===== src/rtl/mc_pkg.sv =====
// Shared encodings for the multi-cycle CPU main control unit.
// These cover the FSM states, opcodes, datapath mux codes and the control bundle.
package mc_pkg;

   localparam int STATE_BITS = 4;
   localparam int OPC_BITS   = 6;

   typedef enum logic [STATE_BITS-1:0] {
      S_IF    = 4'd0,
      S_ID    = 4'd1,
      S_MADDR = 4'd2,
      S_MRD   = 4'd3,
      S_MWB   = 4'd4,
      S_MWR   = 4'd5,
      S_REX   = 4'd6,
      S_RWB   = 4'd7,
      S_BEQ   = 4'd8,
      S_JMP   = 4'd9,
      S_IEX   = 4'd10,
      S_IWB   = 4'd11
   } state_e;

   typedef logic [OPC_BITS-1:0] opc_t;

   localparam opc_t OP_RTYPE = 6'b000000;
   localparam opc_t OP_J     = 6'b000010;
   localparam opc_t OP_BEQ   = 6'b000100;
   localparam opc_t OP_ADDI  = 6'b001000;
   localparam opc_t OP_SLTI  = 6'b001010;
   localparam opc_t OP_ANDI  = 6'b001100;
   localparam opc_t OP_ORI   = 6'b001101;
   localparam opc_t OP_LW    = 6'b100011;
   localparam opc_t OP_SW    = 6'b101011;

   typedef enum logic [1:0] {
      ALU_ADD   = 2'b00,
      ALU_SUB   = 2'b01,
      ALU_FUNCT = 2'b10,
      ALU_IMM   = 2'b11
   } alu_op_e;

   typedef enum logic [1:0] {
      SRCB_B       = 2'b00,
      SRCB_FOUR    = 2'b01,
      SRCB_IMM     = 2'b10,
      SRCB_IMM_SH2 = 2'b11
   } alu_src_b_e;

   typedef enum logic [1:0] {
      PCSRC_ALU    = 2'b00,
      PCSRC_ALUOUT = 2'b01,
      PCSRC_JUMP   = 2'b10,
      PCSRC_RSVD   = 2'b11
   } pc_source_e;

   typedef struct packed {
      logic       pc_write;
      logic       pc_write_cond;
      logic       iord;
      logic       mem_read;
      logic       mem_write;
      logic       ir_write;
      logic       mem_to_reg;
      logic       reg_dst;
      logic       reg_write;
      logic       alu_src_a;
      alu_src_b_e alu_src_b;
      alu_op_e    alu_op;
      pc_source_e pc_source;
   } ctrl_t;

   // Immediate ALU opcodes that are routed to IEX when that feature is built in.
   function automatic logic is_imm_op(opc_t op);
      return (op == OP_ADDI) || (op == OP_ANDI) || (op == OP_ORI) || (op == OP_SLTI);
   endfunction

endpackage


===== src/rtl/mc_ctrl_fsm_if.sv =====
// Control-unit boundary: IR opcode and status in, datapath control pins out.
// master = control FSM, slave = datapath.
interface mc_ctrl_fsm_if #(
   parameter int OPC_W   = 6,
   parameter int STATE_W = 4
);
   logic [OPC_W-1:0]   opcode;
   logic               zero;
   logic               mem_ready;
   logic               pc_write;
   logic               pc_write_cond;
   logic               pc_en;
   logic               iord;
   logic               mem_read;
   logic               mem_write;
   logic               ir_write;
   logic               mem_to_reg;
   logic               reg_dst;
   logic               reg_write;
   logic               alu_src_a;
   logic [1:0]         alu_src_b;
   logic [1:0]         alu_op;
   logic [1:0]         pc_source;
   logic               illegal_op;
   logic [STATE_W-1:0] state_o;

   modport master (
      input  opcode, zero, mem_ready,
      output pc_write, pc_write_cond, pc_en, iord, mem_read, mem_write, ir_write,
             mem_to_reg, reg_dst, reg_write, alu_src_a, alu_src_b, alu_op,
             pc_source, illegal_op, state_o
   );

   modport slave (
      output opcode, zero, mem_ready,
      input  pc_write, pc_write_cond, pc_en, iord, mem_read, mem_write, ir_write,
             mem_to_reg, reg_dst, reg_write, alu_src_a, alu_src_b, alu_op,
             pc_source, illegal_op, state_o
   );
endinterface


===== src/rtl/mc_ctrl_decode.sv =====
// Moore output decoder: maps the current state to the datapath control bundle.
// The IEX/IWB decodes exist only when MC_IMM_ALU_EN is defined.
module mc_ctrl_decode
   import mc_pkg::*;
(
   input  state_e state,
   input  logic   mem_ready,
   output ctrl_t  ctrl
);

   always_comb begin
      // NOTE: defaulting the whole bundle first keeps every path assigned, so no latch is inferred.
      ctrl = '0;
      case (state)
         S_IF: begin
            ctrl.mem_read  = 1'b1;
            ctrl.alu_src_b = SRCB_FOUR;
            ctrl.ir_write  = mem_ready;
            ctrl.pc_write  = mem_ready;
         end
         S_ID: begin
            ctrl.alu_src_b = SRCB_IMM_SH2;
         end
         S_MADDR: begin
            ctrl.alu_src_a = 1'b1;
            ctrl.alu_src_b = SRCB_IMM;
         end
         S_MRD: begin
            ctrl.mem_read = 1'b1;
            ctrl.iord     = 1'b1;
         end
         S_MWB: begin
            ctrl.reg_write  = 1'b1;
            ctrl.mem_to_reg = 1'b1;
         end
         S_MWR: begin
            ctrl.mem_write = 1'b1;
            ctrl.iord      = 1'b1;
         end
         S_REX: begin
            ctrl.alu_src_a = 1'b1;
            ctrl.alu_op    = ALU_FUNCT;
         end
         S_RWB: begin
            ctrl.reg_write = 1'b1;
            ctrl.reg_dst   = 1'b1;
         end
         S_BEQ: begin
            ctrl.alu_src_a     = 1'b1;
            ctrl.alu_op        = ALU_SUB;
            ctrl.pc_write_cond = 1'b1;
            ctrl.pc_source     = PCSRC_ALUOUT;
         end
         S_JMP: begin
            ctrl.pc_write  = 1'b1;
            ctrl.pc_source = PCSRC_JUMP;
         end
`ifdef MC_IMM_ALU_EN
         S_IEX: begin
            ctrl.alu_src_a = 1'b1;
            ctrl.alu_src_b = SRCB_IMM;
            ctrl.alu_op    = ALU_IMM;
         end
         S_IWB: begin
            ctrl.reg_write = 1'b1;
         end
`endif
         default: ;
      endcase
   end

endmodule


===== src/rtl/mc_ctrl_fsm.sv =====
// Multi-cycle CPU main control FSM: state register, next-state logic, illegal_op pulse.
// Define MC_IMM_ALU_EN to decode addi/andi/ori/slti through IEX/IWB.
module mc_ctrl_fsm
   import mc_pkg::*;
#(
   parameter int STATE_W = 4,
   parameter int OPC_W   = 6
) (
   input logic          clk,
   input logic          rst,
   mc_ctrl_fsm_if.master bus
);

   state_e           state_q;
   logic             illegal_op_q;
   logic [OPC_W-1:0] opc_raw;
   opc_t             opcode;
   ctrl_t            ctrl;

   assign opc_raw = bus.opcode;
   assign opcode  = opc_t'(opc_raw);

   // NOTE: synchronous reset inside the clocked block, and <= for every register so all updates see pre-edge values.
   always_ff @(posedge clk) begin
      if (rst) begin
         state_q      <= S_IF;
         illegal_op_q <= 1'b0;
      end else begin
         illegal_op_q <= 1'b0;
         case (state_q)
            S_IF:  if (bus.mem_ready) state_q <= S_ID;
            S_ID: begin
               if (opcode == OP_LW || opcode == OP_SW) state_q <= S_MADDR;
               else if (opcode == OP_RTYPE)            state_q <= S_REX;
               else if (opcode == OP_BEQ)              state_q <= S_BEQ;
               else if (opcode == OP_J)                state_q <= S_JMP;
`ifdef MC_IMM_ALU_EN
               else if (is_imm_op(opcode))             state_q <= S_IEX;
`endif
               else begin
                  state_q      <= S_IF;
                  illegal_op_q <= 1'b1;
               end
            end
            // IR is stable, so the opcode can be re-read to split lw from sw.
            S_MADDR: state_q <= (opcode == OP_LW) ? S_MRD : S_MWR;
            S_MRD:   if (bus.mem_ready) state_q <= S_MWB;
            S_MWR:   if (bus.mem_ready) state_q <= S_IF;
            S_REX:   state_q <= S_RWB;
`ifdef MC_IMM_ALU_EN
            S_IEX:   state_q <= S_IWB;
`endif
            S_MWB, S_RWB, S_BEQ, S_JMP: state_q <= S_IF;
            default: state_q <= S_IF;
         endcase
      end
   end

   mc_ctrl_decode u_decode (
      .state     (state_q),
      .mem_ready (bus.mem_ready),
      .ctrl      (ctrl)
   );

   assign bus.pc_write      = ctrl.pc_write;
   assign bus.pc_write_cond = ctrl.pc_write_cond;
   assign bus.pc_en         = ctrl.pc_write | (ctrl.pc_write_cond & bus.zero);
   assign bus.iord          = ctrl.iord;
   assign bus.mem_read      = ctrl.mem_read;
   assign bus.mem_write     = ctrl.mem_write;
   assign bus.ir_write      = ctrl.ir_write;
   assign bus.mem_to_reg    = ctrl.mem_to_reg;
   assign bus.reg_dst       = ctrl.reg_dst;
   assign bus.reg_write     = ctrl.reg_write;
   assign bus.alu_src_a     = ctrl.alu_src_a;
   assign bus.alu_src_b     = ctrl.alu_src_b;
   assign bus.alu_op        = ctrl.alu_op;
   assign bus.pc_source     = ctrl.pc_source;
   assign bus.illegal_op    = illegal_op_q;
   assign bus.state_o       = STATE_W'(state_q);

endmodule


===== src/flat_wrapper.sv =====
// flat-port wrapper written by rule: the top's interface ports become plain ports
module mc_ctrl_fsm_flat import mc_pkg::*;
#(
   parameter int STATE_W = 4,
   parameter int OPC_W   = 6
)
  (clk, rst, bus_opcode, bus_zero, bus_mem_ready, bus_pc_write, bus_pc_write_cond, bus_pc_en, bus_iord, bus_mem_read, bus_mem_write, bus_ir_write, bus_mem_to_reg, bus_reg_dst, bus_reg_write, bus_alu_src_a, bus_alu_src_b, bus_alu_op, bus_pc_source, bus_illegal_op, bus_state_o);
  mc_ctrl_fsm_if #(.OPC_W(OPC_W), .STATE_W(STATE_W)) bus_i ();
  input logic clk;
  input logic rst;
  input wire logic [$bits(bus_i.opcode)-1:0] bus_opcode;
  input wire logic [$bits(bus_i.zero)-1:0] bus_zero;
  input wire logic [$bits(bus_i.mem_ready)-1:0] bus_mem_ready;
  output wire logic [$bits(bus_i.pc_write)-1:0] bus_pc_write;
  output wire logic [$bits(bus_i.pc_write_cond)-1:0] bus_pc_write_cond;
  output wire logic [$bits(bus_i.pc_en)-1:0] bus_pc_en;
  output wire logic [$bits(bus_i.iord)-1:0] bus_iord;
  output wire logic [$bits(bus_i.mem_read)-1:0] bus_mem_read;
  output wire logic [$bits(bus_i.mem_write)-1:0] bus_mem_write;
  output wire logic [$bits(bus_i.ir_write)-1:0] bus_ir_write;
  output wire logic [$bits(bus_i.mem_to_reg)-1:0] bus_mem_to_reg;
  output wire logic [$bits(bus_i.reg_dst)-1:0] bus_reg_dst;
  output wire logic [$bits(bus_i.reg_write)-1:0] bus_reg_write;
  output wire logic [$bits(bus_i.alu_src_a)-1:0] bus_alu_src_a;
  output wire logic [$bits(bus_i.alu_src_b)-1:0] bus_alu_src_b;
  output wire logic [$bits(bus_i.alu_op)-1:0] bus_alu_op;
  output wire logic [$bits(bus_i.pc_source)-1:0] bus_pc_source;
  output wire logic [$bits(bus_i.illegal_op)-1:0] bus_illegal_op;
  output wire logic [$bits(bus_i.state_o)-1:0] bus_state_o;
  assign bus_i.opcode = bus_opcode;
  assign bus_i.zero = bus_zero;
  assign bus_i.mem_ready = bus_mem_ready;
  assign bus_pc_write = bus_i.pc_write;
  assign bus_pc_write_cond = bus_i.pc_write_cond;
  assign bus_pc_en = bus_i.pc_en;
  assign bus_iord = bus_i.iord;
  assign bus_mem_read = bus_i.mem_read;
  assign bus_mem_write = bus_i.mem_write;
  assign bus_ir_write = bus_i.ir_write;
  assign bus_mem_to_reg = bus_i.mem_to_reg;
  assign bus_reg_dst = bus_i.reg_dst;
  assign bus_reg_write = bus_i.reg_write;
  assign bus_alu_src_a = bus_i.alu_src_a;
  assign bus_alu_src_b = bus_i.alu_src_b;
  assign bus_alu_op = bus_i.alu_op;
  assign bus_pc_source = bus_i.pc_source;
  assign bus_illegal_op = bus_i.illegal_op;
  assign bus_state_o = bus_i.state_o;
  mc_ctrl_fsm #(.STATE_W(STATE_W), .OPC_W(OPC_W)) u_core (.clk(clk), .rst(rst), .bus(bus_i));
endmodule

===== config.mk =====
export PLATFORM = asap7
export DESIGN_NAME = mc_ctrl_fsm_flat
export DESIGN_NICKNAME = d
export VERILOG_FILES = /design/src/rtl/mc_pkg.sv /design/src/rtl/mc_ctrl_fsm_if.sv /design/src/rtl/mc_ctrl_decode.sv /design/src/rtl/mc_ctrl_fsm.sv /design/src/flat_wrapper.sv
export SDC_FILE = /design/constraint.sdc
export NUM_CORES = 1
export LEC_CHECK = 0
export ABC_AREA = 1
export BUFFER_PORTS_ARGS = -buffer_cell BUFx2_ASAP7_75t_R
export CORE_MARGIN = 2.5
export CORE_UTILIZATION = 43
export CORNER = BC
export CTS_CLUSTER_SIZE = 40
export DETAILED_ROUTE_END_ITERATION = 10
export PLACE_DENSITY = 0.79
export SYNTH_ARGS = -nofsm -noshare
export SYNTH_HDL_FRONTEND = slang
export SYNTH_SLANG_ARGS = --single-unit

===== constraint.sdc =====
# times in ps, capacitances in fF
create_clock -name clk -period 165 [get_ports clk]
set_clock_uncertainty 20 [all_clocks]
set_input_delay 8.25 -clock clk [delete_from_list [all_inputs] [get_ports clk]]
set_output_delay 8.25 -clock clk [all_outputs]
set_load 10 [all_outputs]

==> results.ini, run 1 <==
[yosys]
synth_top_area_frac=0.178
yosysUniqueCellTypes=19
syn_area_sq_um=9.36
syn_avg_cell_area_sq_um=0.101
yosys-top-cells-area=NOR2x1 (18%), DFFHQNx1 (16%), NAND2x1 (12%)
synth-seq-cells=5
yosys.area.top_type=NOR2x1
syn_inst=93
synth_seq_area_share=0.156
ys_warn_count=1
synth.net_count=103

[sta]
max_clock_freq_ghz=4.78
post-route-min-period_ps=209
finalMaxSlewViolations=0
min_period_over_period=1.27
final_hold_viol_count=0
setup-tns-final_ps=-628
whs_ps=3.78
setup-violations-final=23
rsz0062_at_grt=true
fin_ws_ps=-44.0
slew_headroom=0.836
tightestPinTransition_ps=52.5

[cells_and_area]
syn2layout_area_growth_pct=103
final_cell_area_sq_um=19.0
nNetsFinal=168
fillers=37
drive_above_1_share=0.650
postLayoutCoreUtil=0.957
antennaDiodeCount=0

[critical_path]
required_ps=137
max_stage_delay_ps=46
startpoint=u_core.bus.state_o[0]
path_max_fanout=4
reg2reg_depth=9
path_cells=NAND2x1 -> INVx2 -> AND3x4 -> NOR2x2 -> INVx3 -> AO21x2 -> BUFx6f
crit_path_end_kind=output pin
r2r-start=u_core.bus.state_o[1]
critPathLaunchType=flop
crit_type=flop to output pin
crit_path_end=bus_pc_en
cp.arrival_ps=181
r2r_setup_slack_ps=-36
worstReg2RegEnd=u_core.bus.state_o[0]
cp_slowest_cell=DFFHQNx2

[floorplanning]
ioPinCount=32
start_util=0.472
core_sq_um=19.8
die_w_um=9.67
fp.dieH_um=9.67
rows=16
die_area_sq_um=93.4

[clock_network]
htree_levels=1
clock_latency_ps=28
clk_path_buf_depth=2
cts_tree=done
path_clk_slew_ps=10
cts_inserted_buffers=3
clock-sinks=5
cts_root_buf=BUFx2

[place]
dp_hpwl_um=235
gp_congestion=0.463
post_dp_cell_area_sq_um=14.2
numPortBuffers=31
place_ws_ps=-16.4

[power]
p_leak_nw=15.6
powerDensity_mw_per_mm2=62700
vdd_ir_drop_max_mv=25.7

[min_path]
hold_path_class=primary input to flop

[outcome]
status=complete, but fails checks
violations=setup timing

[grt]
grt_overflow=0
grt_pass1_wl_um=560
grt_max_degree=8
grt_pass1_vias=1058
grt.total_usage=0.0504

[route]
ant_nets=0
via_per_inst=5.91
wire_per_inst_um=2.43
wl_um=459
post-route-drc-count=0
first_iter_violations=6
first_pass_iters=4
num_vias=1117

[run]
cap_violations=0

-- placed cells by master, fill, tap and decap left out, types with 2 or more instances in the layout --
cell type  synthesis  layout
BUFx6f             0      27
BUFx2              2      17
BUFx3              0      16
INVx1             17      12
NOR2x1            19      11
NOR2x2             2      10
NAND2x1           13      10
AOI21x1            7       7
NAND2x2            3       6
OAI21x1            6       6
INVx2              1       4
INVx3              2       4
BUFx12f            0       4
AO21x2             1       3
AND2x2             4       3
DFFHQNx1           5       3
AO21x1             4       2
NAND3x1            2       2
NOR3x1             2       2
BUFx4f             0       2
DFFHQNx2           0       2
-- worst max-delay path: cells and delay by family (launching register included) --
family	cells	cell delay, ps
compound gates	1	19
buf+inv	3	35
flops	1	46
simple gates	3	49
-- layout make-up --
type,instances,area (sq um),share of cell area
Multi-Input combinational cell,64,7.42,0.391
Clock buffer,4,0.292,0.0154
Tap cell,32,0.933,0.0492
Timing Repair Buffer,62,7.57,0.399
Sequential cell,5,1.49,0.0784
Inverter,22,1.27,0.0669
-- worst min path at each step --
stage	startpoint	end	slack, ps	depth (start not counted)
floorplan	rst	u_core.bus.illegal_op	-2	2
global placement	rst	u_core.bus.illegal_op	11	3
detailed placement	rst	u_core.bus.illegal_op	12	3
CTS	bus_mem_ready	u_core.bus.state_o[2]	0.2	5
global route	bus_opcode[3]	u_core.bus.state_o[1]	4	5
finish	bus_opcode[3]	u_core.bus.state_o[1]	4	5
-- sequential cells by signal, summed over array words and instances, names as in the netlist --
register / flops
u_core.bus.illegal_op: 1
u_core.bus.state_o: 4
-- stage by stage --
step / cells / total power [mW]
2_1_floorplan: 93 / 0.639
3_3_place_gp: 168 / 0.826
3_5_place_dp: 168 / 0.832
4_1_cts: 185 / 1.10
5_1_grt: 189 / 1.22
6_report: 189 / 1.19
-- synth_stat cells, drive strengths merged --
| cell type | number |
|---|---|
| AND3 | 1 |
| OAI21 | 6 |
| AND2 | 4 |
| AO21 | 5 |
| NOR3 | 2 |
| DFFHQN | 5 |
| AOI21 | 7 |
| NAND2 | 16 |
| NAND3 | 2 |
| NOR2 | 21 |
| BUF | 2 |
| INV | 22 |
-- per-layer routing --
layer	track usage	routed length [um]	up-vias	part of all wire
M1	-	-	405	-
M6	0	0	0	0
M3	0.122	230	90	0.50
M5	0.0231	36	0	0.078
M2	0.0788	142	594	0.31
M4	0.0170	49	28	0.11
M7	0	0	-	0
-- power breakdown --
group          total, mW  switching [mW]  internal [mW]
Sequential        0.0936          0.0171         0.0764
Clock             0.0540          0.0222         0.0318
Combinational       1.04           0.605          0.437
Total               1.19           0.644          0.545
-- timing repair --
item,in CTS,in global routing
setup buffers,10,5
endpoints found under the hold margin,5,0
hold buffers,3,0
resized for setup,70,17
setup endpoints to repair,23,26
pin swaps,12,5
-- kinds of logic (layout without fill, tap and decap cells) --
group / Yosys count / after routing / synth area share
buffers and inverters: 24 / 88 / 0.140
AND/OR/NAND/NOR: 46 / 46 / 0.494
flip-flops: 5 / 5 / 0.156
AO/OA/AOI/OAI: 18 / 18 / 0.210
No activity file was read; power rests on OpenSTA's default activity.
==> inputs of run 2 (changes only) <==
CORE_UTILIZATION = 48   (was 43)
PLACE_DENSITY = 0.83   (was 0.79)
clock period = 230 ps   (was 165 ps; I/O delays follow)
==> results.ini, run 2 (synthesis results as in run 1) <==
[outcome]
status=finished clean

[power]
clockPowerShare=0.066
powerDensity_mw_per_mm2=42700
combinationalPowerShare=0.805
p_leak_nw=7.89
swShare=0.647
power_frac_seq=0.128
vdd_ir_drop_max_mv=12.1
p_switching_mw=0.361
power.internal_mw=0.197

[critical_path]
cp_slowest_cell=DFFHQNx1
cp.arrival_ps=191
crit_buf_inv=3
crit_path_end_kind=output pin
required_ps=199
critPathLaunchType=flop
max_stage_delay_ps=47
path_cells=NAND2x1 -> INVx1 -> AND3x2 -> NOR2x1 -> INVx2 -> AO21x2 -> BUFx2
crit_family=simple AND/OR/NAND/NOR gates
crit_type=flop to output pin
path_max_fanout=4

[grt]
grt_pass1_vias=860
global_route.usage.m4=0.0234
grt_max_degree=9
gr-usage-m2=0.0527
grt_pass1_wl_um=389
grt_overflow=0
grt_use_m3=0.0748
busiest_layer=M3
grt.total_usage=0.0347

[place]
dp_hpwl_um=212
place_ws_ps=34.3
numPortBuffers=31
gp_congestion=0.463

[floorplanning]
die_w_um=9.42
die_area_sq_um=88.6
rows=15
start_util=0.528
fp.dieH_um=9.42
core_sq_um=17.7
ioPinCount=32

[min_path]
hold_path_class=primary input to flop

[clock_network]
path_clk_slew_ps=10
htree_levels=1
cts_setup_buffers=0
cts_tree=done
clock_latency_ps=27
clk_path_buf_depth=2
clock-sinks=5
cts_root_buf=BUFx2
cts_inserted_buffers=3

[route]
first_pass_iters=1
ant_nets=0
wl_um=234
via_per_inst=5.04
post-route-drc-count=0
wire_per_inst_um=1.45
num_vias=811
first_iter_violations=0

[run]
cap_violations=0

[sta]
setup-violations-final=0
max_clock_freq_ghz=4.50
tightestPinTransition_ps=58.3
post-route-min-period_ps=222
fin_ws_ps=7.86
slew_headroom=0.818
min_period_over_period=0.966
setup-tns-final_ps=0
rsz0062_at_grt=false
finalMaxSlewViolations=0
final_hold_viol_count=0

[cells_and_area]
drive_above_1_share=0.450
final_cell_mix=BUFx2 (39), NOR2x1 (19), INVx1 (16)
nNetsFinal=142
syn2layout_area_growth_pct=39.6
final_common_cell=BUFx2
multi_input_area_sq_um=6.59
largest_reg_flops=4
fillers=115
seq_area_sq_um=1.49
antennaDiodeCount=0

[run 2: stage by stage]
stage                     hold slack (ps)  instances  area, sq um   util  total power, mW
after floorplan                     0.975         93         9.37      -            0.440
after global placement               15.0        153         12.5  0.703            0.521
after detailed placement             15.3        153         12.5  0.703            0.524
after CTS                            2.92        161         13.0  0.736            0.562
after global routing                 3.48        161         13.1  0.737            0.577
final                                2.88        161         13.1  0.737            0.558
[run 2: path summary, 6_finish.rpt]
path	from	endpoint	slack [ps]	cells past startpoint
setup reg to reg	u_core.bus.state_o[0]	u_core.bus.state_o[1]	39	7
hold / removal	rst	u_core.bus.state_o[1]	3	5
hold reg to reg	u_core.bus.state_o[2]	u_core.bus.state_o[2]	38	3
setup / recovery	u_core.bus.state_o[1]	bus_pc_en	8	7
[run 2: timing repair]
item	CTS	global route
endpoints found under the hold margin	5	0
setup endpoints to repair	0	1
resized for setup	0	2
hold buffers	4	0
[run 2: area by class of cell]
| type | instances | share of cell area |
|---|---|---|
| tap | 30 | 0.0670 |
| clock buffer | 4 | 0.0223 |
| multi-input combinational | 64 | 0.504 |
| timing repair buffer | 36 | 0.202 |
| inverter | 22 | 0.0904 |
| sequential | 5 | 0.114 |
[run 2: tightest hold or removal path, delay by kind of cell]
kind / cells / cell delay (ps)
buf+inv: 3 / 35
compound gates: 2 / 14
[run 2: per-layer routing]
layer | up-vias | wire, um | share of wire
M6 | 0 | 0 | 0
M1 | 353 | - | -
M3 | 39 | 115 | 0.49
M2 | 401 | 76 | 0.32
M7 | - | 0 | 0
M4 | 18 | 26 | 0.11
M5 | 0 | 15 | 0.064
[run 2: power groups by stage]
stage / clock network (mW) / registers (mW) / logic, mW
2_1_floorplan: 0 / 0.0738 / 0.366
3_3_place_gp: 0 / 0.0711 / 0.450
3_5_place_dp: 0 / 0.0714 / 0.452
4_1_cts: 0.0371 / 0.0704 / 0.455
5_1_grt: 0.0389 / 0.0725 / 0.465
6_report: 0.0371 / 0.0716 / 0.449
==> inputs of run 3 (changes only) <==
GPL_TIMING_DRIVEN = 0   (was not set)
HOLD_SLACK_MARGIN = 12.0   (was not set)
PLACE_DENSITY = 0.86   (was 0.83)
==> results.ini, run 3 (synthesis results as in run 1) <==
[route]
post-route-drc-count=0
first_pass_iters=2
first_iter_violations=5
ant_nets=0
wl_um=244
wire_per_inst_um=1.43
via_per_inst=5.08
num_vias=869

[sta]
setup-violations-final=0
setup-tns-final_ps=0
tightestPinTransition_ps=59.3
slew_headroom=0.815
post-route-min-period_ps=223
final_hold_viol_count=0
max_clock_freq_ghz=4.49
whs_ps=13.1
min_period_over_period=0.969
rsz0062_at_grt=false
finalMaxSlewViolations=0

[place]
place_inst=154
dp_hpwl_um=216
post_dp_cell_area_sq_um=12.5
gp_congestion=0.459
numPortBuffers=31

[critical_path]
required_ps=199
crit_path_end_kind=output pin
path_max_fanout=4
critPathLaunchType=flop
cp.arrival_ps=191
crit_type=flop to output pin
reg2reg_depth=8

[floorplanning]
core_sq_um=17.7
fp.dieH_um=9.42
start_util=0.528
ioPinCount=32
rows=15
die_w_um=9.42
die_area_sq_um=88.6

[clock_network]
htree_levels=1
clock_latency_ps=26
clock-sinks=5
clk_path_buf_depth=2
cts_tree=done
cts_inserted_buffers=3
cts_root_buf=BUFx2
path_clk_slew_ps=9

[cells_and_area]
drive_above_1_share=0.489
largest_reg_flops=4
syn2layout_area_growth_pct=47.4
fin_cells=171
fillers=113
final_cell_mix=BUFx2 (49), NOR2x1 (19), INVx1 (16)
antennaDiodeCount=0
final_cell_area_sq_um=13.8
final_common_cell=BUFx2
nNetsFinal=152

[grt]
global_route.usage.m4=0.0202
grt_pass1_vias=907
grt_max_degree=9
grt_use_m3=0.0779
gr-usage-m2=0.0534
busiest_layer=M3
grt_pass1_wl_um=394
grt_overflow=0
grt.total_usage=0.0346

[power]
p_total_mw=0.567
powerDensity_mw_per_mm2=41100
p_leak_nw=8.40
vdd_ir_drop_max_mv=13.9

[min_path]
hold_path_class=primary input to flop
hold_path_depth=6

[run]
cap_violations=0

[outcome]
status=finished clean

run 3: layout make-up:
| cell class | count | area (sq um) | share of cell area |
|---|---|---|---|
| inverters | 22 | 1.18 | 0.0856 |
| repair buffers | 44 | 3.22 | 0.234 |
| flip-flops and latches | 5 | 1.49 | 0.108 |
| plain buffers | 2 | 0.146 | 0.0106 |
| well taps | 30 | 0.875 | 0.0634 |
| clock buffers | 4 | 0.292 | 0.0211 |
| multi-input cells | 64 | 6.59 | 0.478 |
run 3: final timing paths:
| path | endpoint | startpoint | slack [ps] |
|---|---|---|---|
| worst max register to register | u_core.bus.state_o[2] | u_core.bus.state_o[0] | 30 |
| worst min register to register | u_core.bus.state_o[0] | u_core.bus.state_o[0] | 41 |
| worst min-delay path | u_core.bus.state_o[0] | bus_opcode[1] | 13 |
| worst max-delay path | bus_pc_en | u_core.bus.state_o[0] | 7 |
run 3: power breakdown:
group	switching [mW]	total, mW	internal (mW)
registers	0.0178	0.0728	0.0549
logic	0.331	0.458	0.127
clock network	0.0136	0.0363	0.0228
total	0.363	0.567	0.204
run 3: critical path, stage by stage (launching register included):
cell and delay [ps]:
DFFHQNx2 52, NAND2x1 21, INVx1 16, AND3x2 18, NOR2x1 9, INVx2 6
AO21x2 17, BUFx2 24
run 3: per-stage QoR:
step | setup WS (ps) | utilization
after floorplan | 1.23 | -
final | 7.09 | 0.779
after global placement | 23.8 | 0.706
after CTS | 1.30 | 0.773
after global routing | 0.996 | 0.779
after detailed placement | 22.9 | 0.706
run 3: repair_timing:
action | in CTS | in global routing
hold buffers | 12 | 0
resized for setup | 1 | 1
setup endpoints to repair | 1 | 1
setup buffers | 0 | 1
hold endpoints to repair | 5 | 0
run 3: layer usage:
layer	part of all wire	vias to the layer above	wire length, um
M4	0.13	16	32
M5	0.049	0	12
M2	0.30	436	74
M1	-	373	-
M7	0	-	0
M6	0	0	0
M3	0.51	44	124
